## src/rtl/img_stream_pkg.sv

```systemverilog
// Shared encodings for the image-dump sequencer: FSM states, UART command bytes
// and the default number of writes per pixel.
package img_stream_pkg;

    typedef enum logic [2:0] {
        ST_IDLE,
        ST_FETCH,
        ST_LATCH,
        ST_SEND,
        ST_DONE
    } state_t;

    localparam logic [7:0] START_BYTE = 8'h53;
    localparam logic [7:0] ABORT_BYTE = 8'h58;
    localparam int         DEF_REPS   = 3;

endpackage

```

## src/rtl/img_stream_ctrl.sv

```systemverilog
// Walks the image memory on a UART start command and pushes every grayscale
// pixel into the UART tx FIFO REPS times, honouring tx_full and an abort command.
module img_stream_ctrl
    import img_stream_pkg::*;
#(
    parameter int ADDR_BITS   = 13,
    parameter int PIXEL_COUNT = 8192,
    parameter int REPS        = DEF_REPS
) (
    input  logic                 clk,
    input  logic                 reset,
    input  logic                 rx_empty,
    input  logic [7:0]           r_data,
    output logic                 rd_uart,
    input  logic                 tx_full,
    output logic                 wr_uart,
    output logic [7:0]           w_data,
    output logic [ADDR_BITS-1:0] mem_addr,
    input  logic [7:0]           pix_gray,
    output logic                 busy,
    output logic                 done
);

    localparam int                   REP_W     = $clog2(REPS + 1);
    localparam logic [ADDR_BITS-1:0] LAST_ADDR = ADDR_BITS'(PIXEL_COUNT - 1);
    localparam logic [REP_W-1:0]     LAST_REP  = REP_W'(REPS - 1);

    state_t               state, state_nxt;
    logic [ADDR_BITS-1:0] addr_nxt;
    logic [REP_W-1:0]     rep, rep_nxt;
    logic                 abort_q, abort_nxt;
    logic [7:0]           byte_q, byte_nxt;
    logic                 abort_hit, abort_now;

    always_comb begin
        // The rx FIFO is drained in every state except DONE; only IDLE acts on START.
        rd_uart   = !rx_empty && (state != ST_DONE);
        abort_hit = rd_uart && (state != ST_IDLE) && (r_data == ABORT_BYTE);
        abort_now = abort_q || abort_hit;
        wr_uart   = 1'b0;
        state_nxt = state;
        addr_nxt  = mem_addr;
        rep_nxt   = rep;
        abort_nxt = abort_q || abort_hit;
        byte_nxt  = byte_q;
        case (state)
            ST_IDLE: begin
                if (rd_uart && r_data == START_BYTE) begin
                    state_nxt = ST_FETCH;
                    addr_nxt  = '0;
                    rep_nxt   = '0;
                    abort_nxt = 1'b0;
                end
            end
            ST_FETCH: state_nxt = ST_FETCH == state ? ST_LATCH : state;
            ST_LATCH: begin
                byte_nxt  = pix_gray;
                state_nxt = ST_SEND;
            end
            ST_SEND: begin
                if (!tx_full) begin
                    wr_uart = 1'b1;
                    rep_nxt = REP_W'(rep + 1'b1);
                    // Frame end wins over a pending abort on the very last write.
                    if (rep == LAST_REP && mem_addr == LAST_ADDR) begin
                        state_nxt = ST_DONE;
                    end else if (abort_now) begin
                        state_nxt = ST_IDLE;
                        abort_nxt = 1'b0;
                    end else if (rep == LAST_REP) begin
                        addr_nxt  = mem_addr + 1'b1;
                        rep_nxt   = '0;
                        state_nxt = ST_FETCH;
                    end
                end
            end
            ST_DONE: begin
                state_nxt = ST_IDLE;
                abort_nxt = 1'b0;
            end
            default: state_nxt = ST_IDLE;
        endcase
    end

    always_ff @(posedge clk) begin
        if (!reset) begin
            state    <= ST_IDLE;
            mem_addr <= '0;
            rep      <= '0;
            abort_q  <= 1'b0;
            byte_q   <= '0;
            busy     <= 1'b0;
            done     <= 1'b0;
        end else begin
            state    <= state_nxt;
            mem_addr <= addr_nxt;
            rep      <= rep_nxt;
            abort_q  <= abort_nxt;
            byte_q   <= byte_nxt;
            busy     <= (state_nxt != ST_IDLE);
            done     <= (state_nxt == ST_DONE);
        end
    end

    assign w_data = byte_q;

endmodule

```

## config.mk

```make
export PLATFORM = ihp-sg13g2
export DESIGN_NAME = img_stream_ctrl
export DESIGN_NICKNAME = d
export VERILOG_FILES = /design/src/rtl/img_stream_pkg.sv /design/src/rtl/img_stream_ctrl.sv
export SDC_FILE = /design/constraint.sdc
export NUM_CORES = 1
export LEC_CHECK = 0
export ABC_AREA = 0
export BUFFER_PORTS_ARGS = -buffer_cell sg13g2_buf_2
export CAP_MARGIN = 10
export CORE_ASPECT_RATIO = 1.1
export CORE_MARGIN = 20
export CORE_UTILIZATION = 42
export CTS_CLUSTER_DIAMETER = 150
export CTS_CLUSTER_SIZE = 8
export DETAILED_ROUTE_END_ITERATION = 6
export PLACE_DENSITY = 0.72
export SLEW_MARGIN = 40
export SYNTH_ARGS = -nofsm -noshare
export SYNTH_HDL_FRONTEND = slang
export SYNTH_SLANG_ARGS = --single-unit
```

## constraint.sdc

```tcl
create_clock -name clk -period 3.4 [get_ports clk]
set_clock_uncertainty 0.1 [all_clocks]
set_input_delay 0.51 -clock clk [delete_from_list [all_inputs] [get_ports clk]]
set_output_delay 0.51 -clock clk [all_outputs]
set_load 0.01 [all_outputs]
```

## ihp-sg13g2_excerpts/config.mk

```make
# From ihp-sg13g2/config.mk (excerpt)
# A value set with ?= is a default, which the design's own settings replace.
export DONT_USE_CELLS += \
sg13g2_lgcp_1 \
sg13g2_sighold \
sg13g2_slgcp_1 \
sg13g2_dfrbp_2
export IO_PLACER_V ?= Metal2
export IO_PLACER_H ?= Metal3
export CORE_MARGIN ?= 17.5
export PLACE_DENSITY ?= 0.65
export MIN_ROUTING_LAYER    ?= Metal2
export MAX_ROUTING_LAYER    ?= Metal5
```

## ihp-sg13g2_excerpts/tech.lef

```lef
# From ihp-sg13g2/lef/sg13g2_tech.lef (excerpt)
LAYER Metal2
  TYPE ROUTING ;
  DIRECTION VERTICAL ;
  PITCH 0.48 ;
  WIDTH 0.20 ;
END Metal2
LAYER Metal3
  TYPE ROUTING ;
  DIRECTION HORIZONTAL ;
  PITCH 0.42 ;
  WIDTH 0.20 ;
END Metal3
LAYER Metal4
  TYPE ROUTING ;
  DIRECTION VERTICAL ;
  PITCH 0.48 ;
  WIDTH 0.20 ;
END Metal4
LAYER Metal5
  TYPE ROUTING ;
  DIRECTION HORIZONTAL ;
  PITCH 0.42 ;
  WIDTH 0.20 ;
END Metal5
# From ihp-sg13g2/lef/sg13g2_stdcell.lef (excerpt)
SITE CoreSite
  CLASS CORE ;
  SIZE 0.48 BY 3.78 ;
END CoreSite
```

## ihp-sg13g2_excerpts/setRC.tcl

```tcl
# From ihp-sg13g2/setRC.tcl (excerpt)
# Resistance in kohm and capacitance in pF, per um of wire. Final timing uses extracted values instead.
set_layer_rc -layer Metal2 -resistance 2.53519E-03 -capacitance 1.69121E-04
set_layer_rc -layer Metal3 -resistance 1.54329E-03 -capacitance 1.82832E-04
set_layer_rc -layer Metal4 -resistance 6.31424E-04 -capacitance 1.66454E-04
set_layer_rc -layer Metal5 -resistance 6.84051E-04 -capacitance 8.57431E-05
set_wire_rc -signal -resistance 2.07259E-03 -capacitance 1.73072E-04
set_wire_rc -clock -resistance 2.48603E-03 -capacitance 1.44812E-04
```

## ihp-sg13g2_excerpts/cells.lib

```liberty
/* Excerpt of the cell library that the flow read, with its values unchanged. Cells: for some kinds
   of gate, the type with the most total area after synthesis (run 1). It also covers part of the
   worst setup path after synthesis (run 1). Some of that path's arcs have their delay table, in
   full. The other tables are samples, cut to their first index points. Everything else is left out.
   */
/* ihp-sg13g2/lib/sg13g2_stdcell_typ_1p20V_25C.lib */
library (sg13g2_stdcell_typ_1p20V_25C) {
  delay_model : table_lookup;
  capacitive_load_unit (1,pf);
  leakage_power_unit : "1pW";
  time_unit : "1ns";
  voltage_unit : "1V";
  input_threshold_pct_fall : 50;
  input_threshold_pct_rise : 50;
  nom_temperature : 25;
  nom_voltage : 1.2;
  output_threshold_pct_fall : 50;
  output_threshold_pct_rise : 50;
  slew_lower_threshold_pct_fall : 20;
  slew_lower_threshold_pct_rise : 20;
  slew_upper_threshold_pct_fall : 80;
  slew_upper_threshold_pct_rise : 80;
  operating_conditions (sg13g2_stdcell_typ_1p20V_25C) {
    process : 1;
    temperature : 25;
    voltage : 1.2;
  }
  power_lut_template (POWER_7x7ds1) {
    variable_1 : input_transition_time;
    variable_2 : total_output_net_capacitance;
  }
  lu_table_template (TIMING_DELAY_7x7ds1) {
    variable_1 : input_net_transition;
    variable_2 : total_output_net_capacitance;
  }
  power_lut_template (passive_POWER_7x1ds1) {
    variable_1 : input_transition_time;
  }
  cell (sg13g2_a21oi_1) {
    area : 9.072;
    cell_leakage_power : 114.477;
    pin (Y) {
      direction : "output";
      function : "!((A1*A2)+B1)";
      timing () {
        related_pin : "A2";
        timing_sense : negative_unate;
        timing_type : combinational;
        cell_rise (TIMING_DELAY_7x7ds1) {
          index_1 ("0.0186, 0.0966, 0.174, 0.3294, 0.6408, 1.263, 2.5074");
          index_2 ("0.001, 0.0234, 0.039, 0.0648, 0.108, 0.18, 0.3");
          values ( \
            "0.0549455, 0.186451, 0.276798, 0.42621, 0.675843, 1.09195, 1.7847", \
            "0.0831245, 0.219637, 0.310125, 0.459486, 0.709508, 1.12567, 1.81979", \
            "0.100136, 0.247476, 0.338835, 0.488364, 0.738427, 1.15533, 1.84734", \
            "0.12236, 0.296557, 0.393826, 0.546295, 0.796906, 1.21322, 1.90683", \
            "0.149599, 0.375366, 0.487611, 0.654506, 0.914106, 1.33362, 2.02739", \
            "0.180584, 0.486707, 0.627909, 0.826543, 1.11728, 1.56075, 2.26428", \
            "0.221985, 0.635455, 0.826465, 1.08257, 1.43728, 1.94731, 2.70578" \
          );
        }
      }
    }
    pin (A1) {
      direction : "input";
      capacitance : 0.00301392;
      rise_capacitance : 0.00298592;
      fall_capacitance : 0.00304192;
    }
    pin (A2) {
      direction : "input";
      capacitance : 0.00304949;
      rise_capacitance : 0.00309582;
      fall_capacitance : 0.00300316;
    }
    pin (B1) {
      direction : "input";
      capacitance : 0.00287829;
      rise_capacitance : 0.0029488;
      fall_capacitance : 0.00280779;
    }
  }
  cell (sg13g2_dfrbpq_1) {
    area : 48.9888;
    cell_leakage_power : 510.516;
    pin (Q) {
      direction : "output";
      function : "IQ";
    }
    pin (CLK) {
      direction : "input";
      capacitance : 0.00276968;
      rise_capacitance : 0.00296935;
      fall_capacitance : 0.00253673;
      internal_power () {
        rise_power (passive_POWER_7x1ds1) {
          index_1 ("0.0186, 0.0966, 0.174");
          values ( \
            "0.0110468, 0.0106605, 0.0106869" \
          );
        }
      }
    }
    pin (D) {
      direction : "input";
      capacitance : 0.00141962;
      rise_capacitance : 0.00140953;
      fall_capacitance : 0.00142972;
    }
    pin (RESET_B) {
      direction : "input";
      capacitance : 0.00508666;
      rise_capacitance : 0.00509659;
      fall_capacitance : 0.00507838;
    }
    ff (IQ,IQN) {
      clear : "RESET_B'";
      clocked_on : "CLK";
      next_state : "D";
    }
  }
  cell (sg13g2_nand2_1) {
    area : 7.2576;
    cell_leakage_power : 81.2456;
    pin (Y) {
      direction : "output";
      function : "!(A*B)";
    }
    pin (A) {
      direction : "input";
      capacitance : 0.00288593;
      rise_capacitance : 0.00292764;
      fall_capacitance : 0.00284422;
    }
    pin (B) {
      direction : "input";
      capacitance : 0.00297812;
      rise_capacitance : 0.00309603;
      fall_capacitance : 0.0028602;
    }
  }
  cell (sg13g2_nor4_1) {
    area : 10.8864;
    pin (Y) {
      direction : "output";
      function : "!(A+B+C+D)";
      timing () {
        related_pin : "A";
        timing_sense : negative_unate;
        timing_type : combinational;
        cell_rise (TIMING_DELAY_7x7ds1) {
          index_1 ("0.0186, 0.0966, 0.174, 0.3294, 0.6408, 1.263, 2.5074");
          index_2 ("0.001, 0.0234, 0.039, 0.0648, 0.108, 0.18, 0.3");
          values ( \
            "0.11587, 0.382602, 0.56597, 0.868755, 1.37557, 2.22015, 3.62772", \
            "0.141161, 0.408673, 0.592505, 0.895954, 1.40331, 2.24826, 3.6561", \
            "0.158012, 0.427982, 0.612178, 0.915749, 1.42368, 2.26837, 3.67606", \
            "0.18102, 0.462158, 0.646941, 0.950795, 1.46273, 2.30383, 3.71338", \
            "0.208862, 0.519243, 0.710474, 1.01744, 1.52613, 2.37165, 3.78028", \
            "0.236476, 0.607658, 0.814623, 1.13724, 1.65633, 2.50466, 3.91235", \
            "0.267911, 0.735866, 0.97832, 1.33281, 1.88841, 2.76148, 4.1777" \
          );
        }
      }
    }
    pin (A) {
      direction : "input";
      capacitance : 0.00298675;
      rise_capacitance : 0.0029524;
      fall_capacitance : 0.00302109;
    }
    pin (B) {
      direction : "input";
      capacitance : 0.003003;
      rise_capacitance : 0.00299387;
      fall_capacitance : 0.00301212;
    }
    pin (C) {
      direction : "input";
      capacitance : 0.00297233;
      rise_capacitance : 0.00298617;
      fall_capacitance : 0.00295848;
    }
    pin (D) {
      direction : "input";
      capacitance : 0.00283259;
      rise_capacitance : 0.00292446;
      fall_capacitance : 0.00274073;
    }
  }
  cell (sg13g2_o21ai_1) {
    area : 9.072;
    cell_leakage_power : 126.64;
    pin (Y) {
      direction : "output";
      function : "!((A1+A2)*B1)";
      internal_power () {
        related_pin : "B1";
        rise_power (POWER_7x7ds1) {
          index_1 ("0.0186, 0.0966");
          index_2 ("0.001, 0.0234");
          values ( \
            "0.00172614, 0.00224959", \
            "0.00156982, 0.00200902" \
          );
        }
      }
    }
    pin (A1) {
      direction : "input";
      capacitance : 0.00337155;
      rise_capacitance : 0.00346418;
      fall_capacitance : 0.00327892;
    }
    pin (A2) {
      direction : "input";
      capacitance : 0.0033406;
      rise_capacitance : 0.00352754;
      fall_capacitance : 0.00315366;
    }
    pin (B1) {
      direction : "input";
      capacitance : 0.00320963;
      rise_capacitance : 0.00329962;
      fall_capacitance : 0.00311964;
    }
  }
}
```

Cells and area after synthesis (run 1), for the excerpt's cell types
- instances and area (cell ; number ; area of all instances (um^2)):
    dfrbpq_1 ; 28 ; 1371.7
    o21ai_1 ; 24 ; 217.7
    a21oi_1 ; 20 ; 181.4
    nand2_1 ; 19 ; 137.9
    nor4_1 ; 3 ; 32.7
    other types (20) ; 82 ; 780.2
    total ; 176 ; 2721.6

Cell delays on the worst setup path before layout (run 1)
OpenSTA, ideal clock, no wires.
- path kind: input port to flip-flop
- arrival at the input port: 0.5100 ns
- arc by arc (cell ; timing arc ; transitions ; slew at the input (ns) ; load (pF) ; arc delay (ns)):
    nor4_1 ; A to Y ; fall to rise ; 0.0000 ; 0.0057 ; 0.1655
    and3_1 ; C to X ; rise to rise ; 0.1560 ; 0.0116 ; 0.1844
    a221oi_1 ; A1 to Y ; rise to fall ; 0.0660 ; 0.0173 ; 0.1486
    a21oi_1 ; A2 to Y ; fall to rise ; 0.1696 ; 0.0073 ; 0.1406
    buf_4 ; A to X ; rise to rise ; 0.1003 ; 0.0346 ; 0.1419
    o21ai_1 ; A1 to Y ; rise to fall ; 0.0536 ; 0.0031 ; 0.0678
    o21ai_1 ; B1 to Y ; fall to rise ; 0.0445 ; 0.0014 ; 0.0356
- arrival time: 1.3943 ns
- data required time: 3.1658 ns
- path slack: 1.7714 ns

==> impl_metrics.tcl, run 1 <==
set metrics [dict create \
    wl_per_cell_um 20.4 \
    final_cell_mix "44 x buf_2, 28 x dfrbpq_1, 28 x tiehi, 24 x o21ai_1, 20 x a21oi_1" \
    slowest_delay_ps 320 \
    status "finished, final reports clean" \
    cts_max_level 2 \
    hp-start "w_data[6]" \
    post-route-drc-count 0 \
    critical_path_class "in2reg" \
    portBuffers 44 \
    viasPerCell 5.39 \
    layout_min_cycle_time_ps 1820 \
    gp_congestion 0.508 \
    dr_wl_metal4_um 52 \
    cts_num_sinks 28 \
    n_tap_cell 0 \
    yosysWarnings 1 \
    cp_max_fo 8 \
    dieArea_mm2 0.0145 \
    cp_slowest_cell "nor4_1" \
    clk_pin_slew_ps 50 \
    worst_slew_margin_rel_pct 86.2 \
    postCtsHoldBufs 0 \
    antenna_left 0 \
    hold_end "w_data[6]" \
    synth_area_per_cell_um2 15.5 \
    top_layer_used "Metal5" \
    cts_tree "built" \
    hold_viol 0 \
    grt_util_all_layers_pct 5.07 \
    grt_pass1_vias 1376 \
    synth-seq-cells 28 \
    dp_slack_ps 1420 \
    r2r_setup_slack_ps 1730 \
    vias 1370 \
    path_cells "buf_2, inv_1, nor4_1, a221oi_1, a21oi_1, buf_1, o21ai_1, o21ai_1" \
    final_core_util_pct 55.9 \
    fp-row-count 21 \
    antenna_found_initial 0 \
    metal2_length_um 2950 \
    worst_pin_slew_ps 347 \
    crit_arrival_ps 1780 \
    maxCapViolCount 0 \
    ys_types 25 \
    r2r_end "mem_addr[6]" \
    timing.final.ws_setup_ps 1580 \
    cp_common_cell "o21ai_1" \
    io_pins 45 \
    cts_made_buffers 5 \
    area_growth_pct 24.5 \
    die_h_um 124 \
    wl_metal3_um 2170 \
    core_region_area_mm2 0.00606 \
    num_antenna_cells 0 \
    power_leakage_nw 178 \
    grt_pass1_wl_um 8360 \
    worstHoldPathCells 2 \
    cp.required_ps 3360 \
    critPathCaptureType "flop" \
    overflow 0 \
    mostFrequentLayoutCell "buf_2" \
    synth_seq_area_share_pct 50.4 \
    ir_worst_vdd_mv 1.24 \
    cts_setup_buffers 0 \
    die_width_um 117 \
    timing.final.max_slew_violations 0 \
    r2r_start "state[0]" \
    firstDrtPassIters 4 \
    rsz0062_at_grt "no" \
    start_kind "primary input" \
    period_share_pct 53.6 \
    fmax_mhz 549 \
    insertion_delay_ps 190 \
    nets 276 \
    hpwl_um 4250 \
    syn_inst 176 \
    drive_gt1_share_pct 19.7 \
    hold_slack_ps 205 \
    finalSetupViolCount 0 \
    finalSetupTns_ps 0 \
    clk_root_buffer_cell "buf_4" \
    clk_path_buf_depth 2 \
    hold_class "reg2reg" \
    cts_resized 0 \
    synth_area_mm2 0.00272 \
    grt_max_degree 9 \
    power_per_cell_area_mw_per_mm2 171 \
    drv_fanout 0 \
    start_util_pct 44.9 \
    totalWireLength_um 5180 \
    worst-r2r-cell-count 7 \
    drtIter0Drc 81 \
]
-- registers in the layout (all words and copies together), names as in the netlist --
register	count
abort_q	1
busy	1
done	1
mem_addr	13
rep	2
state	2
w_data	8
-- synth_stat cells --
| master | instances | area (µm²) |
|---|---|---|
| buf_2 | 1 | 9.07 |
| a21oi_1 | 20 | 181 |
| nand3b_1 | 2 | 25.4 |
| and3_1 | 5 | 63.5 |
| a21o_1 | 1 | 12.7 |
| a221oi_1 | 2 | 29.0 |
| and4_1 | 3 | 43.5 |
| and2_1 | 6 | 54.4 |
| dfrbpq_1 | 28 | 1370 |
| and4_2 | 1 | 16.3 |
| o21ai_1 | 24 | 218 |
| nor4_1 | 3 | 32.7 |
| nor3_1 | 1 | 9.07 |
| tiehi | 1 | 7.26 |
| nor2_1 | 12 | 87.1 |
| nand2b_1 | 13 | 118 |
| nor2b_1 | 8 | 72.6 |
| or2_1 | 4 | 36.3 |
| nand4_1 | 3 | 32.7 |
| buf_1 | 3 | 21.8 |
| buf_4 | 2 | 29.0 |
| inv_1 | 5 | 27.2 |
| or3_1 | 1 | 12.7 |
| nand3_1 | 8 | 72.6 |
| nand2_1 | 19 | 138 |
-- through the flow --
step	cell area, µm²	cells	power (mW)
finish	3390	254	0.579
global route	3390	254	0.596
CTS	3390	254	0.584
detailed placement	3310	249	0.468
global placement	3310	249	0.467
floorplan	2920	203	0.458
-- worst max-delay path by stage --
| stage | depth (start not counted) | from | end |
|---|---|---|---|
| global placement | 8 | r_data[3] | mem_addr[10] |
| CTS | 8 | r_data[3] | mem_addr[6] |
| floorplan | 7 | r_data[7] | mem_addr[10] |
| global route | 8 | r_data[3] | mem_addr[6] |
| finish | 8 | r_data[3] | mem_addr[6] |
| detailed placement | 8 | r_data[3] | mem_addr[6] |
-- where the power goes --
part,internal [mW],total (mW),switching (mW)
registers,0.444,0.444,0.0000878
clock network,0.0543,0.117,0.0622
logic,0.00723,0.0177,0.0104
-- area by class of cell --
class | instances | area (µm²)
fillers | 360 | 2670
clock buffers | 5 | 72.6
flip-flops and latches | 28 | 1370
repair buffers | 52 | 457
inverters | 5 | 27.2
multi-input cells | 136 | 1260
tie cells | 28 | 203
-- kinds of logic (layout without fill, tap and decap cells) --
family / count (synthesis) / count (layout) / share of synthesized area (%)
buffers and inverters: 11 / 62 / 3.20
other: 1 / 28 / 0.267
and+or+nand+nor: 89 / 89 / 29.9
DFF: 28 / 28 / 50.4
AOI/OAI and AO/OA: 47 / 47 / 16.2
-- routing by layer --
| layer | track usage (%) | vias to the layer above |
|---|---|---|
| Metal4 | 0 | 2 |
| Metal2 | 13.3 | 592 |
| Metal3 | 7.73 | 12 |
| Metal1 | - | 764 |
| Metal5 | 0 | - |
-- worst max-delay path, delay by kind of cell --
family / cells / cell delay (ps)
compound gates: 4 / 640
buf+inv: 3 / 300
simple gates: 1 / 320
Note: power is estimated with default switching activity, not from simulation.
==> inputs of run 2 (changes only) <==
--- a/config.mk
+++ b/config.mk
@@ -14,7 +14,7 @@
 export CTS_CLUSTER_DIAMETER = 150
 export CTS_CLUSTER_SIZE = 8
 export DETAILED_ROUTE_END_ITERATION = 6
-export PLACE_DENSITY = 0.72
+export PLACE_DENSITY = 0.74
 export SLEW_MARGIN = 40
 export SYNTH_ARGS = -nofsm -noshare
 export SYNTH_HDL_FRONTEND = slang
==> constraint.sdc (replaced) <==
create_clock -name clk -period 1.48 [get_ports clk]
set_clock_uncertainty 0.1 [all_clocks]
set_input_delay 0.222 -clock clk [delete_from_list [all_inputs] [get_ports clk]]
set_output_delay 0.222 -clock clk [all_outputs]
set_load 0.01 [all_outputs]
==> run 2 against run 1 <==
Compared with the run above: via count grew 7.4%; hold slack lost 110 ps; register-to-register slack lost 1700 ps; count of clock-buffer cells in the layout is the same; sequential share of layout area shrank 2.3 points; total power grew 130%; critical path depth shrank 2.
==> impl_metrics.tcl, run 2 (synthesis gave the netlist of run 1 again) <==
set metrics [dict create \
    insertion_delay_ps 200 \
    multi_input_area_mm2 0.00127 \
    clk_root_buffer_cell "buf_4" \
    hold_viol 0 \
    gp_congestion 0.510 \
    overflow 0 \
    cts_tree "built" \
    final_cell_mix "44 x buf_2, 32 x buf_1, 28 x tiehi, 24 x o21ai_1, 23 x dfrbpq_1" \
    slowest_delay_ps 310 \
    clk_path_buf_depth 2 \
    layout_min_cycle_time_ps 1430 \
    dieArea_mm2 0.0145 \
    status "finished, final reports clean" \
    cp_max_fo 6 \
    vias 1472 \
    cts_num_sinks 28 \
    fp-row-count 21 \
    hold_class "in2reg" \
    path_cells "and4_2, and2_1, a221oi_1, and3_2, nand3_1, o21ai_1" \
    cts_made_buffers 5 \
    worst_slew_margin_rel_pct 85.8 \
    n_tap_cell 0 \
    portBuffers 44 \
    wl_metal3_um 2490 \
    grt_util_all_layers_pct 5.47 \
    start_util_pct 44.9 \
    num_antenna_cells 0 \
    cts_max_level 2 \
    finalSetupViolCount 0 \
    die_h_um 124 \
    finalPower_mw 1.35 \
    core_region_area_mm2 0.00606 \
    finalSetupTns_ps 0 \
    metal2_length_um 3060 \
    intPower_mw 1.16 \
    grt_max_degree 9 \
    final_core_util_pct 59.6 \
    clkPwrFrac_pct 21.0 \
    hold_slack_ps 92.5 \
    p_switching_mw 0.184 \
    critPathCaptureType "flop" \
    regArea_mm2 0.00138 \
    totalWireLength_um 5670 \
    cp_slowest_cell "a221oi_1" \
    worst_pin_slew_ps 356 \
    io_pins 45 \
    clk_pin_slew_ps 50 \
    crit_arrival_ps 1400 \
    cp.required_ps 1460 \
    swShare_pct 13.6 \
    power_per_cell_area_mw_per_mm2 373 \
    fmax_mhz 701 \
    maxCapViolCount 0 \
    pwr-share-comb_pct 3.4 \
    start_kind "flop" \
    drtIter0Drc 121 \
    drive_gt1_share_pct 21.8 \
    top_register "mem_addr" \
    grt_pass1_vias 1511 \
    dr_wl_metal4_um 112 \
    antenna_left 0 \
    power_leakage_nw 161 \
    viasPerCell 5.26 \
    period_share_pct 96.4 \
    rsz0062_at_grt "yes" \
    die_width_um 117 \
    ir_worst_vdd_mv 5.39 \
    timing.final.max_slew_violations 0 \
    postCtsHoldBufs 0 \
    seqPwrFrac_pct 75.6 \
    post-route-drc-count 0 \
    fillers 367 \
    area_growth_pct 32.7 \
    drv_fanout 0 \
    hpwl_um 4570 \
    grt_pass1_wl_um 8930 \
    firstDrtPassIters 4 \
    wl_per_cell_um 20.2 \
    nets 302 \
    mostFrequentLayoutCell "buf_2" \
    antenna_found_initial 0 \
    largest_reg_flops 13 \
    critical_path_class "reg2reg" \
]
run 2: path summary, 6_finish.rpt:
kind / start / to / slack, ps / cells past startpoint
max: mem_addr[3] / mem_addr[9] / 50 / 6
min reg2reg: mem_addr[7] / mem_addr[7] / 190 / 1
min: pix_gray[4] / w_data[4] / 90 / 3
max reg2reg: mem_addr[3] / mem_addr[9] / 50 / 6
run 2: metal layers:
| layer | global-route usage (%) | share of wire [%] |
|---|---|---|
| Metal3 | 8.60 | 44 |
| Metal4 | 0 | 2.0 |
| Metal2 | 14.0 | 54 |
| Metal5 | 0 | 0 |
run 2: area by class of cell:
type / instances / area share (%)
sequential: 28 / 38.2
multi-input combinational: 136 / 35.1
timing repair buffer: 78 / 18.3
tie: 28 / 5.63
clock buffer: 5 / 2.01
inverter: 5 / 0.753
run 2: stage by stage:
| stage | worst slack, ps | area [µm²] | std cells |
|---|---|---|---|
| 2_1_floorplan | 43.3 | 2920 | 203 |
| 3_3_place_gp | 43.2 | 3470 | 270 |
| 3_5_place_dp | -18.2 | 3470 | 270 |
| 4_1_cts | 65.9 | 3540 | 275 |
| 5_1_grt | -36.2 | 3610 | 280 |
| 6_report | 53.7 | 3610 | 280 |
run 2: critical path: cells and delay by family (launching register included):
kind | cells | cell delay [ps]
AO/OA/AOI/OAI | 2 | 400
flip-flops | 1 | 190
AND/OR/NAND/NOR | 4 | 600
run 2: power groups by stage:
| stage | registers [mW] | clock network (mW) | logic, mW |
|---|---|---|---|
| floorplan | 1.03 | 0 | 0.0173 |
| global placement | 1.03 | 0 | 0.0412 |
| detailed placement | 1.03 | 0 | 0.0420 |
| CTS | 1.02 | 0.296 | 0.0421 |
| global route | 1.02 | 0.323 | 0.0509 |
| finish | 1.02 | 0.284 | 0.0453 |
run 2: timing repair:
item                                    4_1_cts  5_1_grt
setup buffers                                 0        5
endpoints found under the setup margin        0       11
resized for setup                             0       10
